## src/rtl/btn_pkg.sv

```systemverilog
// Shared types and helpers for the push-button conditioner.
//   btn_state_t   per-channel debounce state (2-bit)
//   ms_to_cycles  converts a millisecond interval to clock cycles at a given clock rate
package btn_pkg;

    typedef enum logic [1:0] {
        IDLE       = 2'd0,
        PRESS_WAIT = 2'd1,
        HELD       = 2'd2,
        REL_WAIT   = 2'd3
    } btn_state_t;

    // Divide first so large clock rates do not overflow 32 bits.
    function automatic int unsigned ms_to_cycles(input int unsigned clk_hz,
                                                 input int unsigned ms);
        return (clk_hz / 1000) * ms;
    endfunction

endpackage

```

## src/rtl/btn_debounce_ch.sv

```systemverilog
// One button channel: two-flop synchroniser, debounce FSM and window counter.
// Optional long-press counter when BTN_LONG_PRESS_EN is defined.
// Ports:
//   clk         system clock
//   rst         synchronous, active-high reset
//   btn_n       raw pin, active-low, asynchronous to clk
//   level       debounced state, 1 = pressed
//   press       1-cycle pulse on accepted press
//   rel         1-cycle pulse on accepted release
//   long_press  1-cycle pulse LONG_CYC cycles after press (BTN_LONG_PRESS_EN only)
module btn_debounce_ch
    import btn_pkg::*;
#(
    parameter int unsigned D        = 4
`ifdef BTN_LONG_PRESS_EN
    ,
    parameter int unsigned LONG_CYC = 10
`endif
) (
    input  logic clk,
    input  logic rst,
    input  logic btn_n,
    output logic level,
    output logic press,
    output logic rel
`ifdef BTN_LONG_PRESS_EN
    ,
    output logic long_press
`endif
);

    localparam int unsigned CW = $clog2(D + 1);

    logic       s0_q, s1_q;
    btn_state_t state_q, state_d;
    logic [CW-1:0] cnt_q, cnt_d;
    logic       press_q, press_d;
    logic       rel_q, rel_d;

    always_ff @(posedge clk) begin
        if (rst) begin
            // Released is the idle level of an active-low pin.
            s0_q    <= 1'b1;
            s1_q    <= 1'b1;
            state_q <= IDLE;
            cnt_q   <= '0;
            press_q <= 1'b0;
            rel_q   <= 1'b0;
        end else begin
            s0_q    <= btn_n;
            s1_q    <= s0_q;
            state_q <= state_d;
            cnt_q   <= cnt_d;
            press_q <= press_d;
            rel_q   <= rel_d;
        end
    end

    // A bounce back to the settled level always wins over the window
    // completing, so a transition needs D consecutive opposite samples.
    always_comb begin
        state_d = state_q;
        cnt_d   = cnt_q;
        press_d = 1'b0;
        rel_d   = 1'b0;
        unique case (state_q)
            IDLE: begin
                if (!s1_q) begin
                    state_d = PRESS_WAIT;
                    cnt_d   = CW'(1);
                end
            end
            PRESS_WAIT: begin
                if (s1_q) begin
                    state_d = IDLE;
                    cnt_d   = '0;
                end else if (cnt_q == CW'(D - 1)) begin
                    state_d = HELD;
                    cnt_d   = '0;
                    press_d = 1'b1;
                end else begin
                    cnt_d = cnt_q + 1'b1;
                end
            end
            HELD: begin
                if (s1_q) begin
                    state_d = REL_WAIT;
                    cnt_d   = CW'(1);
                end
            end
            REL_WAIT: begin
                if (!s1_q) begin
                    state_d = HELD;
                    cnt_d   = '0;
                end else if (cnt_q == CW'(D - 1)) begin
                    state_d = IDLE;
                    cnt_d   = '0;
                    rel_d   = 1'b1;
                end else begin
                    cnt_d = cnt_q + 1'b1;
                end
            end
            default: begin
                state_d = IDLE;
                cnt_d   = '0;
            end
        endcase
    end

    assign level = (state_q == HELD) || (state_q == REL_WAIT);
    assign press = press_q;
    assign rel   = rel_q;

`ifdef BTN_LONG_PRESS_EN
    localparam int unsigned LW = $clog2(LONG_CYC + 1);

    logic [LW-1:0] lcnt_q, lcnt_d;
    logic          long_q, long_d;
    logic          level_d;

    assign level_d = (state_d == HELD) || (state_d == REL_WAIT);

    // Counts only while the button stays down; a REL_WAIT->HELD bounce keeps
    // the count, and saturation guarantees a single pulse per hold.
    always_comb begin
        lcnt_d = lcnt_q;
        long_d = 1'b0;
        if (state_q == PRESS_WAIT && state_d == HELD) begin
            lcnt_d = '0;
        end else if (level && level_d && lcnt_q != LW'(LONG_CYC)) begin
            lcnt_d = lcnt_q + 1'b1;
            long_d = (lcnt_q == LW'(LONG_CYC - 1));
        end
    end

    always_ff @(posedge clk) begin
        if (rst) begin
            lcnt_q <= '0;
            long_q <= 1'b0;
        end else begin
            lcnt_q <= lcnt_d;
            long_q <= long_d;
        end
    end

    assign long_press = long_q;
`endif

endmodule

```

## src/rtl/btn_debounce.sv

```systemverilog
// Input-side conditioner for the active-low board push-buttons. Every button
// pin is synchronised and debounced independently; downstream logic uses only
// these outputs. Define BTN_LONG_PRESS_EN to add the btn_long output.
// Ports:
//   clk          system clock
//   rst          synchronous, active-high reset
//   btn_n        raw pins, active-low (0 = pressed), asynchronous to clk
//   btn_level    debounced state, 1 = pressed
//   btn_press    1-cycle pulse on accepted press
//   btn_release  1-cycle pulse on accepted release
//   btn_long     1-cycle long-press pulse (BTN_LONG_PRESS_EN only)
module btn_debounce
    import btn_pkg::*;
#(
    parameter int unsigned CLK_HZ      = 27_000_000,
    parameter int unsigned DEBOUNCE_MS = 20,
    parameter int unsigned N_BTN       = 2,
    parameter int unsigned LONG_MS     = 1000
) (
    input  logic             clk,
    input  logic             rst,
    input  logic [N_BTN-1:0] btn_n,
    output logic [N_BTN-1:0] btn_level,
    output logic [N_BTN-1:0] btn_press,
    output logic [N_BTN-1:0] btn_release
`ifdef BTN_LONG_PRESS_EN
    ,
    output logic [N_BTN-1:0] btn_long
`endif
);

    localparam int unsigned D        = ms_to_cycles(CLK_HZ, DEBOUNCE_MS);
    localparam int unsigned LONG_CYC = ms_to_cycles(CLK_HZ, LONG_MS);

    // A one-cycle window would make the counter compare against zero.
    if (D < 2) begin : g_bad_debounce
        $error("btn_debounce: debounce window must be at least 2 cycles");
    end

    // Validated in every build so enabling the long-press option never turns
    // a legal parameter set into an illegal one.
    if (LONG_CYC < 1) begin : g_bad_long
        $error("btn_debounce: long-press time must be at least 1 cycle");
    end

    for (genvar i = 0; i < N_BTN; i++) begin : g_ch
`ifdef BTN_LONG_PRESS_EN
        btn_debounce_ch #(
            .D        (D),
            .LONG_CYC (LONG_CYC)
        ) u_ch (
            .clk        (clk),
            .rst        (rst),
            .btn_n      (btn_n[i]),
            .level      (btn_level[i]),
            .press      (btn_press[i]),
            .rel        (btn_release[i]),
            .long_press (btn_long[i])
        );
`else
        btn_debounce_ch #(
            .D (D)
        ) u_ch (
            .clk   (clk),
            .rst   (rst),
            .btn_n (btn_n[i]),
            .level (btn_level[i]),
            .press (btn_press[i]),
            .rel   (btn_release[i])
        );
`endif
    end

endmodule

```

## config.mk

```make
export PLATFORM = ihp-sg13g2
export DESIGN_NAME = btn_debounce
export DESIGN_NICKNAME = d
export VERILOG_FILES = /design/src/rtl/btn_pkg.sv /design/src/rtl/btn_debounce_ch.sv /design/src/rtl/btn_debounce.sv
export SDC_FILE = /design/constraint.sdc
export NUM_CORES = 1
export LEC_CHECK = 0
export BUFFER_PORTS_ARGS = -buffer_cell sg13g2_buf_2
export CORE_MARGIN = 20
export CORE_UTILIZATION = 55
export CTS_CLUSTER_DIAMETER = 200
export DETAILED_ROUTE_END_ITERATION = 16
export PLACE_DENSITY = 0.76
export SLEW_MARGIN = 15
export SYNTH_ARGS = -nofsm -noshare
export SYNTH_HDL_FRONTEND = slang
export SYNTH_SLANG_ARGS = --single-unit
```

## constraint.sdc

```tcl
create_clock -name clk -period 1.93 [get_ports clk]
set_input_delay 0.579 -clock clk [delete_from_list [all_inputs] [get_ports clk]]
set_output_delay 0.579 -clock clk [all_outputs]
set_load 0.05 [all_outputs]
```

==> results by stage, run 1 <==
Run status:
- The flow ran to the end, and the final reports show no timing, DRC or antenna violations.

Placement:
- The number of buffers added on ports is 9.
- The routability congestion estimate from global placement is 0.4771.
- The detailed placer's ending HPWL is ~6300 um.

Logic synthesis:
- Summing every instance area after synthesis gives about 0.0051 sq mm.
- The number of distinct library cells after synthesis is 31.
- The mean post-synth cell area is 15.97 sq um.
- For this run, the number of Yosys warnings is 1.
- The sequential share of the synthesized area is 0.4953.
- The share of Yosys cell area claimed by the top area cell type is 0.4953.
- The most frequently used flop master after synthesis is sg13g2_dfrbpq_1.
- The post-synthesis sequential element count is 52.
- Synthesis handed over a netlist of between 300 and 400 instances.
- The post-synthesis cell type with the largest combined area is sg13g2_dfrbpq_1.
- In the post-synthesis netlist, the biggest area contributors are sg13g2_dfrbpq_1 50%, sg13g2_nand4_1 5.7%, sg13g2_nor2_1 5.1%.

Clock network:
- After clock tree synthesis, the clock-pin slew on the worst setup and hold paths is approximately 50 ps.
- The number of buffers added to fix hold violations after cts is 0.
- For the worst-skew pair, the clock arrives at the later sink with an insertion delay of 240 ps.
- In this run, post-CTS repair resized a total of 0 instances.
- Once the clock tree was built, the setup fixing pass inserted 0 buffers.
- The TritonCTS buffer count is 9.
- For this design, the sink count on the clock tree is 52.
- The clock tree synthesis step divided the H-tree into 3 levels.
- The root buffer selected by CTS is sg13g2_buf_4.
- The clock tree from TritonCTS is built.
- Counting along the longest clock path gives a buffer depth of 2.

Drt:
- The remaining design rule violation count is 0.
- The final antenna-violating net count is 0.
- The first TritonRoute pass finished after 4 iterations.
- The detail-routed via count per cell is a little over 6.
- The starting DRC count in detailed routing is between 150 and 200.
- The routed design has around 8300 um of wire.
- Across all layers, the routed design uses 2387 vias.
- The wire length per cell after detailed routing is about 21 um.

Floorplanning:
- Tap insertion was completed with 0 tapcells.
- The horizontal die dimension is between 100 and 150 um.
- In this run the vertical extent of the chip is ~140 um.
- 10 I/O pins were placed.
- For this configuration, the core starts out at a cell density of 0.5877.
- After floorplanning, the core was divided into 24 placement rows.
- The die outline area is about 0.019 sq mm.
- The core region is ~0.0088 sq mm.

Finish:
- The utilization after layout is 0.6480.
- The top cell types in the final layout, fill and taps aside, are 52 x sg13g2_dfrbpq_1, 52 x sg13g2_tiehi, 36 x sg13g2_nor2_1, 27 x sg13g2_nand4_1, 25 x sg13g2_a21oi_1.
- The net count reported at finish is between 300 and 400.
- The share of post-route cells with drive strength above 1 is 0.05627.
- 0 antenna diodes ended up in the layout.
- The area growth from synthesis to final layout is 10.26%.

STA:
- For the pin with the worst max-slew slack, the measured transition is about 380 ps.
- Setup repair after global routing left no endpoint under its margin.
- Hold is met by 296.8 ps.
- The portion of the clock cycle consumed by the worst path in the final layout is 0.7830.
- The number of max-fanout violations in the final report came to 0.
- The final number of setup-violating endpoints is 0.
- The worst-case headroom to the max-slew limit is 0.8473.
- The final number of max-transition violations is 0.
- Setup total negative slack on the finished layout was measured at 0 ps.
- Between clock sinks in the finished design, the worst skew comes to 6.873 ps.
- The maximum achievable frequency is 0.6617 GHz.
- The shortest period the worst path allows is around 1500 ps.
- The hold violation count in the final report is 0.

GRT:
- The overall overflow remaining after global route is 0.
- The global-route wire length before repair is around 14000 um.
- The via count of the first global-routing pass is roughly 2400.
- The overall routing resource usage is 0.06596.
- Entering global routing, the biggest net connects 9 pins.
- The number of antenna violations at the first check in global routing is 0.

Setup path:
- The data required time of the worst path is 2040 ps.
- The critical path is of the flop to flop type.
- In this run the worst path has a maximum fanout of 7.
- The startpoint kind of the worst setup timing path is a flop.
- For the worst setup path, the data arrival time is between 1500 and 2000 ps.
- The worst setup path is captured at a flop.

Power and ir drop:
- Summed over all cells, the static leakage comes to around 210 nW.
- The power per cell area is ~340 mW/mm^2.
- The worst vdd rail ir drop is approximately 2.7 mV.

Flow run:
- The number of violations of the max-capacitance limit is 0.

Min path:
- The class of the worst hold path is flop to flop.
[critical path, cell delays in order (launching register included)]
cell	delay, ps
sg13g2_dfrbpq_1	240
sg13g2_nand4_1	280
sg13g2_nor3_1	160
sg13g2_nand4_1	350
sg13g2_a21oi_1	270
sg13g2_nor3_1	90
[where the power goes]
group / internal (mW) / switching, mW
sequential: 1.45 / 0.00518
clock: 0.178 / 0.233
combinational: 0.0143 / 0.0446
[cells by family after synthesis]
kind of cell | Yosys count | share of synthesized area
and+or+nand+nor | 161 | 0.2949
DFF | 52 | 0.4953
AOI/OAI and AO/OA | 51 | 0.09484
buffers and inverters | 37 | 0.05573
xor gates and xnor gates | 18 | 0.05080
muxes | 2 | 0.007055
other | 1 | 0.001411
[layer usage]
metal / wire length [um] / track usage / part of all wire / up-vias
Metal2: 4216 / 0.1642 / 0.51 / 1073
Metal1: - / - / - / 1262
Metal5: 0 / 0 / 0 / -
Metal4: 244 / 0.001023 / 0.029 / 0
Metal3: 3881 / 0.1055 / 0.47 / 52
[path summary, 6_finish.rpt]
path | slack, ps | from | cells after the start | endpoint
min reg2reg | 300 | g_ch[1].u_ch.s0_q | 1 | g_ch[1].u_ch.s1_q
max | 420 | g_ch[1].u_ch.cnt_q[0] | 5 | g_ch[1].u_ch.cnt_q[13]
min | 300 | g_ch[1].u_ch.s0_q | 1 | g_ch[1].u_ch.s1_q
max reg2reg | 420 | g_ch[1].u_ch.cnt_q[0] | 5 | g_ch[1].u_ch.cnt_q[13]
[sequential cells by signal, summed over array words and instances, names as in the netlist]
register           cells
g_ch.u_ch.s1_q         2
g_ch.u_ch.cnt_q       40
g_ch.u_ch.press        2
g_ch.u_ch.state_q      4
g_ch.u_ch.rel          2
g_ch.u_ch.s0_q         2
[synth_stat cells (3+ instances only)]
cell             number
sg13g2_a21oi_1       25
sg13g2_a22oi_1        7
sg13g2_and2_1         7
sg13g2_and3_1         5
sg13g2_and4_1         4
sg13g2_buf_1         15
sg13g2_dfrbpq_1      52
sg13g2_inv_1         17
sg13g2_nand2_1       18
sg13g2_nand2b_1       3
sg13g2_nand3_1       15
sg13g2_nand4_1       27
sg13g2_nor2_1        36
sg13g2_nor2b_1        5
sg13g2_nor3_1        16
sg13g2_nor4_1        12
sg13g2_o21ai_1       16
sg13g2_or2_1          7
sg13g2_xnor2_1       13
sg13g2_xor2_1         5
[layout make-up]
type | count | area [sq um]
Sequential cell | 52 | 2547
Tie cell | 52 | 377.4
Fill cell | 459 | 3081
Clock inverter | 4 | 21.77
Clock buffer | 9 | 130.6
Inverter | 17 | 92.53
Timing Repair Buffer | 25 | 199.6
Multi-Input combinational cell | 232 | 2302
[per-stage QoR]
stage          setup WS, ps  total power [mW]  instance area, sq um  std cells
6_report              418.8             1.928                  5672        391
5_1_grt               239.2             1.986                  5672        391
4_1_cts               398.1             1.938                  5672        391
3_5_place_dp          421.7             1.535                  5519        378
3_3_place_gp          490.7             1.534                  5519        378
2_1_floorplan         682.4             1.521                  5514        373
Power figures use the tool's default switching activity.
==> run 2, diff against run 1 <==
PLACE_DENSITY = 0.79   (was 0.76)
clock period = 1.3 ns   (was 1.93 ns; I/O delays follow)
==> run 2 against run 1 <==
  * The flow now finishes with violations (setup timing)
  * Global-route usage about the same
  * Sequential cell count unchanged
  * Register-to-register slack worse by 450 ps
  * Critical path depth up 2
  * Clock skew down 2.6 ps
  * Clock power up 46%
  * Highest routed layer unchanged
  * Sequential share of layout area down 2.9 points
  * Critical path type unchanged
  * Hold slack worse by 4.8 ps
  * Non-clock buffer count up 45
==> results by stage, run 2 (synthesis gave the netlist of run 1 again) <==
Run status:
- The flow ran to the end, but the final reports show violations.
- The checks that failed: setup timing.

STA:
- The worst-case setup margin in the final layout is -32.94 ps (-451.7 ps).
- The number of max-fanout violations in the final report is 0 (unchanged).
- The final number of max-transition violations was 0 (unchanged).
- The worst-margin pin slew is 240.0 ps (-142.8 ps).
- The total negative setup slack came to -50.23 ps (-50.23 ps).
- The maximum achievable frequency is 0.7502 GHz (+13%).
- The hold violation count in the final report is 0 (unchanged).
- The setup skew after layout is 4.290 ps (-2.583 ps).
- The final number of setup-violating endpoints came to 2 (+2).
- The shortest period the worst path allows is 1333 ps (-178.3 ps).
- The hold slack was 292.0 ps (-4.766 ps).
- The portion of the clock cycle consumed by the worst path in the final layout is 1.025 (+0.2423).
- The worst-case headroom to the max-slew limit was 0.9043 (+0.05696).

Floorplanning:
- The die outline area is 0.01869 sq mm (unchanged).
- The initial cell density of the core came to 0.5877 (unchanged).
- The chip height is 136.7 um (unchanged).
- The row count came to 24 (unchanged).
- The boundary pin count is 10 (unchanged).
- The placeable core region came to 0.008753 sq mm (unchanged).
- The horizontal die dimension is 136.7 um (unchanged).
- The inserted tap cell count is 0 (unchanged).

Finish:
- The utilization after layout was 0.6982 (+0.05017).
- The number of inserted diodes is 0 (unchanged).
- The area growth from synthesis to final layout is 18.80%.
- The final cell count without fillers came to 436 (+12%).
- The multi-input combinational cell area came to 0.002362 sq mm (+2.6%).
- The final-layout fill cell count is 434 (-5.4%).
- The post-route standard cell area excluding fillers is 0.006111 sq mm (+7.7%).
- The flip-flop count of the largest register after layout is 40 (unchanged).
- In the layout the commonest cells are 52 x sg13g2_tiehi, 44 x sg13g2_buf_1, 42 x sg13g2_dfrbpq_1, 36 x sg13g2_nor2_1, 27 x sg13g2_nand4_1.
- In the final layout, the registers with the most flip-flops are g_ch.u_ch.cnt_q x40, g_ch.u_ch.state_q x4.
- The sequential standard cell area is 0.002566 sq mm (+0.71%).
- Counting flops per register, the top entry is g_ch.u_ch.cnt_q.
- The net count reported at finish is 438 (+11%).
- The library cell used most frequently in the layout, excluding fill and tap cells, is sg13g2_tiehi.
- The share of post-route cells with drive strength above 1 was 0.1261 (+0.06988).

GRT:
- The number of antenna violations at the first check in global routing is 0 (unchanged).
- The overall routing resource usage is 0.06551 (-0.0004445).
- The largest net degree at the start of global routing is 9 (unchanged).
- The via count of the first global-routing pass is 2489 (+2.3%).
- The overall overflow remaining after global route is 0 (unchanged).
- The global-route wire length before repair is 13910 um (-0.21%).

Drt:
- The final antenna-violating net count is 0 (unchanged).
- The starting DRC count in detailed routing is 211 (+12%).
- The first-pass iteration count of the detailed router is 4 (unchanged).
- The sum of routed wire length over all layers is 8678 um (+4.0%).
- The wire length per cell after detailed routing is 19.90 um (-6.7%).
- The total number of vias is 2554 (+7.0%).
- The remaining design rule violation count is 0 (unchanged).
- The detailed-routing wirelength on Metal2 came to 4483 um (+6.3%).
- The Metal4 routed wirelength is 273 um (+12%).
- The detail-routed via count per cell is 5.858 (-4.0%).
- The amount of wire on Metal3 after detailed routing came to 3920 um (+1.0%).

Clock network:
- The clock latency of the later-clocked register in the worst-skew pair is 230 ps (about the same).
- The clock tree buffer depth is 2 (unchanged).
- The TritonCTS buffer count is 9 (unchanged).
- The root buffer cell chosen for the clock tree is sg13g2_buf_4.
- TritonCTS built the clock tree.
- The number of sinks on the clock net is 52 (unchanged).
- The clock edge transition at the registers on the reported setup and hold paths came to 50 ps (about the same).
- The number of buffers added to fix hold violations after cts was 0 (unchanged).
- The maximum level of the CTS H-tree is 3 (unchanged).

Placement:
- The instance area after placement is 0.005739 sq mm (+4.0%).
- The detailed placer's ending HPWL came to 6414 um (+2.3%).
- The cell total after placement is 406 (+7.4%).
- The routability congestion estimate from global placement is 0.4610 (-3.4%).
- The number of buffers added on ports was 9 (unchanged).
- The placement-stage worst setup slack is -9.572 ps (-431.2 ps).

Setup path:
- The worst setup path is captured at a flop.
- The data required time of the worst path is 1420 ps (-620 ps).
- The critical path class is flop to flop.
- The startpoint kind of the worst setup timing path is a flop.
- The highest fanout seen on the critical path is 5 (-2).
- The signal arrival time at the worst endpoint was 1450 ps (-170 ps).

Power and ir drop:
- The worst vdd rail ir drop was 3.861 mV (+41%).
- The power per cell area is 468.7 mW/mm^2 (+38%).
- The static leakage is 184.9 nW (-11%).
- The total chip power came to 2.864 mW (+49%).

Min path:
- The class of the worst hold path is flop to flop.

Flow run:
- The number of violations of the max-capacitance limit is 0 (unchanged).
run 2: where the power goes:
group,switching (mW),total [mW],internal (mW)
clock,0.336,0.601,0.264
combinational,0.0707,0.0994,0.0287
sequential,0.00604,2.16,2.16
run 2: cell type report:
cell class                 instances  share of cell area
multi-input combinational        232              0.3866
timing repair buffer              70             0.09175
sequential                        52              0.4198
clock inverter                     4            0.003563
clock buffer                       9             0.02138
inverter                          17             0.01514
tie                               52             0.06176
run 2: repair_timing:
item | 4_1_cts | 5_1_grt
cloned | 0 | 0
endpoints found under the hold margin | 0 | 0
resized for setup | 0 | 24
setup endpoints to repair | 3 | 21
setup buffers | 0 | 17
pin swaps | 1 | 11
run 2: final timing paths:
path,start,endpoint,slack (ps),depth (start not counted)
max,g_ch[0].u_ch.cnt_q[6],g_ch[0].u_ch.cnt_q[17],-30,7
min,g_ch[0].u_ch.s0_q,g_ch[0].u_ch.s1_q,290,1
max reg2reg,g_ch[0].u_ch.cnt_q[6],g_ch[0].u_ch.cnt_q[17],-30,7
min reg2reg,g_ch[0].u_ch.s0_q,g_ch[0].u_ch.s1_q,290,1
run 2: critical path: stages (launching register included):
cell and delay (ps):
sg13g2_dfrbpq_2 200, sg13g2_nand4_1 130, sg13g2_buf_2 130, sg13g2_nor4_2 220, sg13g2_buf_1 130, sg13g2_nand4_1 150, sg13g2_or4_1 210, sg13g2_nand3_1 40
run 2: metal layers:
metal	vias up	part of all wire	track usage
Metal5	-	0	0
Metal3	58	0.45	0.1087
Metal1	1356	-	-
Metal4	0	0.031	0
Metal2	1140	0.52	0.1590
